--- src/rtl/control_sequencer.sv ---
// SAP-style fetch/execute sequencer: one-hot T-state register plus sticky halt flag,
// with control strobes decoded from (T-state, opcode) and gated by run/halt/reset.
module control_sequencer #(
    parameter int unsigned OPC_W = 4,
    parameter int unsigned NUM_T = 6
) (
    input  logic             clk,
    input  logic             rst,
    input  logic             run,
    input  logic [OPC_W-1:0] opcode,
    output logic             pc_oe,
    output logic             pc_inc,
    output logic             mar_load_n,
    output logic             ram_oe,
    output logic             ir_load_n,
    output logic             ir_oe,
    output logic             regb_load_n,
    output logic             alu_oe,
    output logic             alu_sub,
    output logic             acc_load_n,
    output logic             acc_oe,
    output logic             out_load_n,
    output logic             halted,
    output logic [NUM_T-1:0] t_state
);

    typedef enum logic [NUM_T-1:0] {
        T0 = NUM_T'(1),
        T1 = NUM_T'(2),
        T2 = NUM_T'(4),
        T3 = NUM_T'(8),
        T4 = NUM_T'(16),
        T5 = NUM_T'(32)
    } tstate_e;

    typedef enum logic [OPC_W-1:0] {
        OP_LDA = OPC_W'(0),
        OP_ADD = OPC_W'(1),
        OP_SUB = OPC_W'(2),
        OP_OUT = OPC_W'(14),
        OP_HLT = OPC_W'(15)
    } opcode_e;

    tstate_e state_q;
    logic    halted_q;
    logic    active;

    function automatic logic is_onehot(input logic [NUM_T-1:0] v);
        return (v != '0) && ((v & (v - NUM_T'(1))) == '0);
    endfunction

    // Corrupted (non-one-hot) state recovers to T0 even while paused or halted.
    always_ff @(posedge clk) begin
        if (rst) begin
            state_q  <= T0;
            halted_q <= 1'b0;
        end else if (!is_onehot(state_q)) begin
            state_q <= T0;
        end else if (run && !halted_q) begin
            case (state_q)
                T0: state_q <= T1;
                T1: state_q <= T2;
                T2: state_q <= T3;
                T3: begin
                    case (opcode)
                        OP_LDA, OP_ADD, OP_SUB: state_q <= T4;
                        OP_HLT:                 halted_q <= 1'b1;
                        default:                state_q <= T0;
                    endcase
                end
                T4: begin
                    if (opcode == OP_ADD || opcode == OP_SUB) begin
                        state_q <= T5;
                    end else begin
                        state_q <= T0;
                    end
                end
                T5:      state_q <= T0;
                default: state_q <= T0;
            endcase
        end
    end

    assign active  = run && !halted_q && !rst;
    assign halted  = halted_q;
    assign t_state = state_q;

    always_comb begin
        pc_oe       = 1'b0;
        pc_inc      = 1'b0;
        mar_load_n  = 1'b1;
        ram_oe      = 1'b0;
        ir_load_n   = 1'b1;
        ir_oe       = 1'b0;
        regb_load_n = 1'b1;
        alu_oe      = 1'b0;
        alu_sub     = 1'b0;
        acc_load_n  = 1'b1;
        acc_oe      = 1'b0;
        out_load_n  = 1'b1;
        if (active) begin
            case (state_q)
                T0: begin
                    pc_oe      = 1'b1;
                    mar_load_n = 1'b0;
                end
                T1: pc_inc = 1'b1;
                T2: begin
                    ram_oe    = 1'b1;
                    ir_load_n = 1'b0;
                end
                T3: begin
                    case (opcode)
                        OP_LDA, OP_ADD, OP_SUB: begin
                            ir_oe      = 1'b1;
                            mar_load_n = 1'b0;
                        end
                        OP_OUT: begin
                            acc_oe     = 1'b1;
                            out_load_n = 1'b0;
                        end
                        default: ;
                    endcase
                end
                T4: begin
                    case (opcode)
                        OP_LDA: begin
                            ram_oe     = 1'b1;
                            acc_load_n = 1'b0;
                        end
                        OP_ADD, OP_SUB: begin
                            ram_oe      = 1'b1;
                            regb_load_n = 1'b0;
                        end
                        default: ;
                    endcase
                end
                T5: begin
                    if (opcode == OP_ADD || opcode == OP_SUB) begin
                        alu_oe     = 1'b1;
                        alu_sub    = (opcode == OP_SUB);
                        acc_load_n = 1'b0;
                    end
                end
                default: ;
            endcase
        end
    end

endmodule

--- config.mk ---
export PLATFORM = ihp-sg13g2
export DESIGN_NAME = control_sequencer
export DESIGN_NICKNAME = d
export VERILOG_FILES = /design/src/rtl/control_sequencer.sv
export SDC_FILE = /design/constraint.sdc
export NUM_CORES = 1
export LEC_CHECK = 0
export BUFFER_PORTS_ARGS = -buffer_cell sg13g2_buf_2
export CAP_MARGIN = 5
export CORE_AREA = 18 18 81 84
export DETAILED_ROUTE_END_ITERATION = 7
export DIE_AREA = 0 0 99 102
export PLACE_DENSITY = 0.64
export SLEW_MARGIN = 20
export SYNTH_ARGS = -nofsm -noshare
export SYNTH_HDL_FRONTEND = slang
export SYNTH_SLANG_ARGS = --single-unit
--- constraint.sdc ---
create_clock -name clk -period 1.4 [get_ports clk]
set_input_delay 0.21 -clock clk [delete_from_list [all_inputs] [get_ports clk]]
set_output_delay 0.21 -clock clk [all_outputs]
set_load 0.01 [all_outputs]
**After elaboration in Yosys (flattened, before gate mapping)**

Cells that the tools add are included.

- Register bits: 7
- Output and inout port bits: 19
- Logic and storage cells: 66

- Add/sub/neg operators: 1
- Eq/ne operators: 11
- Muxes and demuxes: 36
- Bitwise logic cells: 2
- Reduce and logical (&&, ||, !) cells: 14

Operator list:

| kind | number |
|---|---|
| 1-bit two-way mux | 30 |
| 6-bit case mux with 5 select lines | 1 |
| 6-bit case mux with 2 select lines | 1 |
| 4-bit equality test, second input constant | 2 |
| 6-bit AND | 1 |
| 6-bit by 1-bit equality test with 1-bit output, second input constant | 1 |
| 6-bit by 2-bit equality test with 1-bit output, second input constant | 1 |
| 6-bit by 3-bit equality test with 1-bit output, second input constant | 1 |
| 6-bit by 4-bit equality test with 1-bit output, second input constant | 1 |
| 6-bit by 5-bit equality test with 1-bit output, second input constant | 1 |
| 6-bit equality test, second input constant | 1 |
| 6-bit logical NOT | 1 |
| 6-bit two-way mux | 1 |
| 1-bit case mux with 2 select lines | 3 |
| 6-bit nonzero test | 1 |
| 6-bit by 1-bit subtractor with 6-bit output, second input constant | 1 |
| 4-bit by 1-bit equality test with 1-bit output, second input constant | 1 |
| 4-bit by 2-bit equality test with 1-bit output, second input constant | 1 |
| 4-bit logical NOT | 1 |
| 4-bit AND reduction | 1 |
| 2-bit OR reduction | 2 |
| 1-bit logical AND | 3 |
| 3-bit OR reduction | 1 |
| 1-bit logical NOT | 2 |
| other kinds (4) | 4 |

**Longest topological paths before layout**

Gate-level depths: netlist of the first run.

- Depth in word-level cells: 6
- Mapped depth: 6
- Mapped depth without buffers: 5

**Least setup slack after synthesis of the first run**

Ideal clock, no wire load.

- Kind: flip-flop to flip-flop
- From: reg state_q[5], in the netlist t_state[5]
- To: reg state_q[5], in the netlist t_state[5]
- Library setup time: 117 ps
- Arrival time: 1088 ps
- Required time: 1283 ps
- Path slack: 194 ps
- Cell stages (with the launch flop): 6
- Clock period less this slack: 1206 ps
- Path through: dfrbpq_1 -> or2_1 -> or4_2 -> o21ai_1 -> mux2_1 -> and2_1

- Cells in the longest elaborated chain, start to end: 6

RTL lines:

| element | RTL line | RTL |
|---|---|---|
| from (decl) | 44 | `tstate_e state_q;` |
| from (signal assigned) | 55 | `state_q <= T0;` |
| from (signal assigned) | 58 | `state_q <= T0;` |
| from (signal assigned) | 61 | `T0: state_q <= T1;` |
| 6-bit by 1-bit subtractor with 6-bit output | 49 | `return (v != '0) && ((v & (v - NUM_T'(1))) == '0);` |
| 6-bit AND | 49 |  |
| 6-bit logical NOT | 49 |  |
| 1-bit logical AND | 49 |  |
| 1-bit NOT (no line) | -- |  |
| 2-bit OR reduction (no line) | -- |  |

Several ways; a longest one is shown, not always the timed one.
A chain may end at the register's enable or synchronous reset.

**Worst setup path after layout of the first run**

- From: reg halted_q, in the netlist halted
- To: out alu_sub

- Cells in the longest elaborated chain, start to end: 4

RTL lines:

| element | RTL line | RTL |
|---|---|---|
| from (decl) | 45 | `logic halted_q;` |
| from (signal assigned) | 56 | `halted_q <= 1'b0;` |
| from (signal assigned) | 67 | `OP_HLT: halted_q <= 1'b1;` |
| 1-bit logical NOT | 84 | `assign active = run && !halted_q && !rst;` |
| 1-bit logical AND (2 in series) | 84 |  |
| 1-bit two-way mux | 101 | `if (active) begin` |
| to (decl) | 19 | `output logic alu_sub,` |

No other way between the ends.

==> results of run 1 <==
## cell families (layout without fill, tap and decap cells)
group,Yosys count,after routing,synth area share [%]
flops,7,7,28.2
xor+xnor,2,2,2.39
mux,2,2,2.99
buf+inv,15,63,13.0
compound gates,15,15,11.5
other cells,1,7,0.597
simple gates,54,54,41.3
## path summary, 6_finish.rpt
path	slack, ps	endpoint	from
setup / recovery	90	alu_sub	halted
hold / removal	210	halted	rst
setup reg to reg	100	t_state[5]	t_state[2]
hold reg to reg	320	halted	halted
## registers in the layout (all words and copies together), names as in the netlist
register	count
t_state	6
halted	1
## stage by stage
step	util (%)	worst slack (ps)	cells	power, mW
global placement	35.8	169	130	0.393
detailed placement	35.8	142	130	0.394
global route	40.9	-3.59	150	0.532
floorplan	-	194	102	0.353
CTS	36.9	2.08	134	0.493
finish	40.9	86.6	150	0.505
## area by class of cell
type | count | area share, %
multi-input cells | 73 | 45.4
repair buffers | 47 | 24.3
flip-flops and latches | 7 | 21.3
inverters | 12 | 3.99
tie cells | 7 | 3.10
clock buffers | 3 | 1.66
clock inverters | 1 | 0.332
## metal layers
layer	wire (µm)	global-route usage (%)
Metal2	1720	10.2
Metal3	1360	7.40
Metal4	88	0
Metal5	0	0
## synthesized netlist by cell type
cell | count | area share (%)
mux2_1 | 2 | 3.0
nand2b_1 | 4 | 3.0
nand2_1 | 9 | 5.4
nor3_1 | 6 | 4.5
nand4_1 | 3 | 2.7
a21oi_1 | 4 | 3.0
nand3_1 | 5 | 3.7
o21ai_1 | 9 | 6.7
nand3b_1 | 2 | 2.1
tiehi | 1 | 0.60
a22oi_1 | 2 | 1.8
and2_1 | 4 | 3.0
and4_1 | 1 | 1.2
dfrbpq_1 | 7 | 28
xnor2_1 | 2 | 2.4
nor3_2 | 1 | 1.3
or2_1 | 2 | 1.5
nor2_1 | 10 | 6.0
buf_8 | 2 | 3.9
buf_16 | 1 | 3.7
nand2b_2 | 1 | 1.2
nor4_1 | 5 | 4.5
or4_2 | 1 | 1.3
inv_1 | 12 | 5.4
## timing repair
item,4_1_cts,5_1_grt
setup buffers,0,16
setup endpoints to repair,1,7
pin swaps,0,8
endpoints found under the hold margin,0,0
hold buffers,0,0
gates resized for setup,1,9
## power groups by stage
stage | clock network [mW] | logic (mW) | registers [mW]
2_1_floorplan | 0 | 0.0594 | 0.294
3_3_place_gp | 0 | 0.102 | 0.291
3_5_place_dp | 0 | 0.102 | 0.292
4_1_cts | 0.103 | 0.102 | 0.287
5_1_grt | 0.113 | 0.133 | 0.286
6_report | 0.101 | 0.117 | 0.286
==> results.md, run 1 <==
* First-pass GRT wire length at 4900 µm
* 1st-iter DRT viols at 66
* RePlAce Congestion at 0.501
* Ys Warns at 1
* Register area share after synthesis at 28.2%
* Largest net degree at the start of global routing at 9
* Setup_tns at 0 ps
* Drt drc at 0
* Leakage at 152 nW
* FF+latch count, synth at 7
* Final Cycle Share at 93.8%
* Die Wd at 99 µm
* Total number of vias at 822
* Die area at 10100 µm²
* Mapped cell area at 1220 µm²
* RSZ-0062 raised after global routing: true
* Routed wire length at 3170 µm
* Avg Cell Area, Syn at 12.7 µm²
* Comb pwr share at 23.3%
* Measured slew at the worst slew-check pin at 260 ps
* Area of the multi-input gates at 744 µm²
* Worst-path cell chain: nand2b_2 > nor2_1 > and4_1 > nand3_1 > nor3_1 > buf_2
* Most frequent cells in the layout: 30 x buf_2, 19 x buf_1, 13 x inv_1
* Input/output buffers at 25
* CP Buf/Inv Count at 1
* Drt wl/cell at 21.2 µm
* R2R depth at 8
* Grt ovf at 0
* CTS tree: done
* Clock share of power at 20.0%
* Reg area at 348 µm²
* Reg power frac at 56.7%
* Vias/cell at 5.48
* Core Area at 4010 µm²
* Clock Sinks at 7
* Initial core utilization at 30.3%
* Status: completed
* Max-cap violations at 0
* Slew Limit Fails at 0
* Peak Freq at 761 MHz
* Max-fanout violation count at 0
* Switching power at 0.132 mW
* Delay-heaviest family, CP: simple AND/OR/NAND/NOR gates
* DP HPWL at 2390 µm
* Clock Skew at 13.6 ps
* Final setup violation count at 0
* Synth-to-Final Area Change at 34.8%
* Syn Inst Count at 96
* Rel. slew slack at 89.6%
* Antenna violations before repair at 0
* Clock buffer depth at 2
* Vias in the first global route at 814
* Die Y at 102 µm
* Routed Antenna Nets at 0
* Reg clk slew, reported paths at 60 ps
* Cts bufs inserted at 3
* Fin area at 1640 µm²
* Net Sw Frac at 26.1%
* WP depth at 6
* Num rows at 17
* Synth unique cells at 24
* Htree depth at 1
* Critical path class: reg -> out
* CP required at 1190 ps
* Commonest non-fill, non-tap cell in the layout: buf_2
* Worst EP arrival at 1100 ps
* # Taps at 0
* Fillers at 277
* Share of cells above drive strength 1 at 27.3%
* Critical Path Fanout Max at 3
* CP peak stage delay at 200 ps
* Root Buffer: buf_2
* Worst hold path stage count at 2
* Critical Path Start Type: flip-flop
* Total GRT Usage at 4.33%
* # IOs at 26
* Crit-path slowest cell: dfrbpq_1
* Area post-placement at 1440 µm²
* Worst setup EP type: primary output
* Internal power at 0.373 mW
* 1st-pass router iterations at 4
* Hold Fails Final Rpt at 0
* Clock Latency Late Sink at 160 ps
* Peak VDD IR at 0.00301 V
* Worst hold slack at 207 ps
* Fin crit period at 1310 ps
* Hold Path Class: in -> reg
* Final net count at 158
* # diodes at 0
* PD cells at 308 nW/µm²
(Power assumes the default switching activity.)
==> run 2, diff against run 1 <==
Settings changed: PLACE_DENSITY 0.64 to 0.66.
Clock period 1.4 ns to 1.2 ns, I/O delays scaled along.
==> results.md, run 2 (synthesized netlist as in run 1, its figures left out) <==
* Status: complete, but fails checks
* Failing checks: setup timing
* Total GRT Usage at 4.86%
* Core Area at 4010 µm²
* Max-fanout violation count at 0
* PD cells at 347 nW/µm²
* GRT Metal2 Usage at 12.6%
* CTS Hold Bufs at 0
* Measured slew at the worst slew-check pin at 184 ps
* Worst EP arrival at 1080 ps
* Routed wire length at 3470 µm
* Vias/cell at 5.50
* # Taps at 0
* Global-route Metal3 utilization at 7.36%
* Drt wl/cell at 21.7 µm
* Hold Path Class: in -> reg
* Routed Antenna Nets at 0
* Max-cap violations at 0
* First-pass GRT wire length at 5550 µm
* Largest register FFs at 6
* Htree depth at 1
* Metal4 GRT Util at 0%
* Clock Latency Late Sink at 160 ps
* Largest net degree at the start of global routing at 9
* # IOs at 26
* Reg clk slew, reported paths at 60 ps
* Peak VDD IR at 0.00271 V
* Total power at 0.613 mW
* DP HPWL at 2440 µm
* Vias in the first global route at 910
* Clock share of power at 19.5%
* RePlAce Congestion at 0.496
* Critical Path Start Type: flip-flop
* Final setup violation count at 10
* Reg area at 352 µm²
* CTS tree: done
* Final net count at 168
* Fin cells at 160
* Antenna violations before repair at 0
* Most frequent cells in the layout: 30 x buf_2, 26 x buf_1, 13 x inv_1
* Input/output buffers at 25
* Setup ws final at -63.5 ps
* Switching power at 0.163 mW
* Drt drc at 0
* Clock Sinks at 7
* CP required at 1020 ps
* Fin crit period at 1260 ps
* Critical path class: reg -> out
* Cts bufs inserted at 3
* Busiest grt layer: Metal2
* Total number of vias at 880
* 1st-iter DRT viols at 103
* Commonest non-fill, non-tap cell in the layout: buf_2
* Share of cells above drive strength 1 at 31.9%
* Clock Skew at 9.56 ps
* # diodes at 0
* Die Y at 102 µm
* Grt ovf at 0
* 1st-pass router iterations at 4
* Num rows at 17
* Rel. slew slack at 92.7%
* Final Cycle Share at 105%
* Critical Path Fanout Max at 2
* Die area at 10100 µm²
* Placed Cells at 136
* Area of the multi-input gates at 766 µm²
* Leakage at 145 nW
* Net Sw Frac at 26.6%
* RSZ-0062 raised after global routing: true
* Comb pwr share at 26.0%
* Area post-placement at 1480 µm²
* Fin area at 1770 µm²
* Worst setup EP type: primary output
* Synth-to-Final Area Change at 45.4%
* Peak Freq at 791 MHz
* Die Wd at 99 µm
* Clock buffer depth at 2
* Internal power at 0.449 mW
* Root Buffer: buf_2
* Fillers at 273
* Hold Fails Final Rpt at 0
* Initial core utilization at 30.3%
* Slew Limit Fails at 0
* Reg power frac at 54.5%
[run 2: changes by cell type in the layout (fill, tap and decap cells not counted), moves of 2 or more]
cell / change
nor2_1: -4
nor2_2: +4
dfrbpq_1: -2
dfrbpq_2: +2
buf_4: +2
buf_1: +7
[run 2: final cells by class]
class	instances	share of cell area [%]
multi-input combinational	73	43.3
timing repair buffer	57	28.3
sequential	7	19.9
inverter	12	3.70
tie	7	2.87
clock buffer	3	1.54
clock inverter	1	0.308
[run 2: critical path, stage by stage, from the launching register on]
cell and delay [ps]:
dfrbpq_2 200, nand2b_2 110, nor2_2 80, and4_1 190
nand3_1 140, nor3_2 100, buf_2 110
[run 2: power groups by stage]
stage	Sequential, mW	Combinational (mW)	Clock [mW]
2_1_floorplan	0.343	0.0693	0
3_5_place_dp	0.336	0.128	0
5_1_grt	0.334	0.177	0.140
3_3_place_gp	0.335	0.126	0
6_report	0.334	0.159	0.120
4_1_cts	0.331	0.144	0.123
[run 2: what timing repair did]
item,CTS,global route
pin swaps,13,13
gates resized for setup,14,10
setup endpoints to repair,11,17
setup buffers,14,12
[run 2: worst paths after layout]
check	start	endpoint	slack (ps)	cells after the start
max	halted	alu_sub	-60	6
min reg2reg	halted	halted	390	3
max reg2reg	t_state[0]	t_state[3]	-30	7
min	rst	halted	190	2
[run 2: per-layer routing]
layer   share of wire [%]  wire length, µm  vias to the layer above
Metal1                  -                -                      454
Metal2                 56             1950                      384
Metal3                 39             1350                       42
Metal4                4.9              169                        0
Metal5                  0                0                        -
[run 2: stage by stage]
step                setup TNS (ps)  worst slack (ps)  utilization [%]  hold WS [ps]
detailed placement               0              24.8             37.0           301
finish                        -346             -63.5             44.1           187
global placement                 0              16.2             37.0           289
floorplan                        0             0.883                -           233
CTS                          -71.4             -23.3             41.6           185
global route                 -1260              -151             44.1           181
==> run 3, diff against run 2 <==
Settings changed: CELL_PAD_IN_SITES_DETAIL_PLACEMENT set to 0, CELL_PAD_IN_SITES_GLOBAL_PLACEMENT set to 1, PLACE_DENSITY 0.66 to 0.82.
==> results.md, run 3 (synthesized netlist as in run 1, its figures left out) <==
* Num rows at 17
* Hold Path Class: in -> reg
* Largest register FFs at 6
* Final setup violation count at 8
* CP Buf/Inv Count at 3
* CTS Hold Bufs at 0
* Clock buffer depth at 2
* # Taps at 0
* Commonest non-fill, non-tap cell in the layout: buf_2
* Vias in the first global route at 892
* First-pass GRT wire length at 5760 µm
* Max-cap violations at 0
* Delay-heaviest family, CP: simple AND/OR/NAND/NOR gates
* Routed wl Metal3 at 1380 µm
* Placed Cells at 140
* CP most frequent cell: buf_1
* Final Cycle Share at 109%
* Htree depth at 1
* Drt wl/cell at 22.2 µm
* 1st-iter DRT viols at 134
* Critical Path Start Type: flip-flop
* Share of cells above drive strength 1 at 38.3%
* Peak VDD IR at 0.00242 V
* Worst EP arrival at 1120 ps
* Routed length on Metal2 at 1950 µm
* Drt drc at 0
* Crit path to: mar_load_n
* Routed Antenna Nets at 0
* Fin cells at 162
* DP HPWL at 2580 µm
* Status: complete, but fails checks
* CP peak stage delay at 270 ps
* Fillers at 268
* Largest net degree at the start of global routing at 9
* Synth-to-Final Area Change at 50.3%
* Reg clk slew, reported paths at 60 ps
* Slew Limit Fails at 0
* Leakage at 142 nW
* Area post-placement at 1510 µm²
* PD cells at 344 nW/µm²
* Die Y at 102 µm
* Metal4 WL at 261 µm
* Cts bufs inserted at 3
* Grt ovf at 0
* Critical Path Fanout Max at 4
* Hold Fails Final Rpt at 0
* Max-fanout violation count at 0
* Crit-path slowest cell: or4_2
* # IOs at 26
* Measured slew at the worst slew-check pin at 189 ps
* Reg area at 352 µm²
* R2R depth at 6
* RR Startpoint: t_state[3]
* Critical path origin: t_state[3]
* Most frequent cells in the layout: 36 x buf_2, 23 x buf_1, 12 x inv_1
* RePlAce Congestion at 0.526
* Clock Latency Late Sink at 160 ps
* Fin crit period at 1300 ps
* Clock Sinks at 7
* Root Buffer: buf_2
* Rel. slew slack at 92.5%
* Total GRT Usage at 5.12%
* Area of the multi-input gates at 797 µm²
* # diodes at 0
* WP depth at 7
* Clock Skew at 8.79 ps
* Total number of vias at 938
* Core Area at 4010 µm²
* FF-to-FF setup slack at 0 ps
* Peak Freq at 767 MHz
* Fin area at 1830 µm²
* Worst r2r dst: t_state[5]
* Vias/cell at 5.79
* Worst setup EP type: primary output
* CTS tree: done
* RSZ-0062 raised after global routing: true
* Initial core utilization at 30.3%
* Die area at 10100 µm²
* Failing checks: setup timing
* Critical path class: reg -> out
* Worst-path cell chain: nand2b_1 > or4_2 > buf_1 > buf_1 > nor2_2 > o21ai_1 > buf_2
* Input/output buffers at 25
* Core occupancy in the finished layout at 45.6%
* 1st-pass router iterations at 4
* CP required at 1020 ps
* Antenna violations before repair at 0
* Setup ws final at -104 ps
* Die Wd at 99 µm
* Routed wire length at 3600 µm
* Final net count at 170
==> run 3: how the worst min path moves through the flow <==
stage                     startpoint      to  slack [ps]  depth (start not counted)
after global routing             rst  halted         170                          2
after CTS                        rst  halted         170                          2
final                            rst  halted         180                          2
after detailed placement      halted  halted         300                          2
after global placement        halted  halted         290                          2
after floorplan                  rst  halted         230                          1
==> run 3: per-layer routing <==
metal | up-vias | GRT usage [%] | share of wire (%)
Metal1 | 460 | - | -
Metal2 | 424 | 13.6 | 54
Metal3 | 54 | 7.51 | 38
Metal4 | 0 | 0 | 7.3
Metal5 | - | 0 | 0
==> run 3: report_power, final <==
part / switching [mW] / total [mW] / internal, mW
Sequential: 0.00679 / 0.334 / 0.327
Combinational: 0.0948 / 0.177 / 0.0827
Clock: 0.0655 / 0.118 / 0.0521
Total: 0.167 / 0.629 / 0.462
==> run 3: worst reg2reg max path: stages, from the launching register on <==
cell,delay [ps]
dfrbpq_2,210
nand2b_1,90
or4_2,270
buf_1,80
o21ai_1,160
mux2_1,210
and2_1,70
==> run 3: cell type report <==
class                           count  area share [%]
Inverter                           12            3.67
Sequential cell                     7            19.3
Timing Repair Buffer               59            28.9
Clock inverter                      1           0.298
Multi-Input combinational cell     73            43.6
Clock buffer                        3            1.49
Tie cell                            7            2.78
==> run 3: stage by stage <==
step	hold WS [ps]	setup TNS (ps)	power (mW)	setup WS, ps
2_1_floorplan	233	0	0.412	0.883
3_3_place_gp	286	0	0.467	48.2
3_5_place_dp	298	0	0.469	25.6
4_1_cts	172	-140	0.603	-37.1
5_1_grt	171	-1300	0.663	-177
6_report	181	-425	0.629	-104
==> run 3: timing repair <==
action	in CTS	in global routing
pin swaps	10	8
resized for setup	14	19
setup endpoints to repair	9	16
setup buffers	12	7
endpoints found under the hold margin	0	0
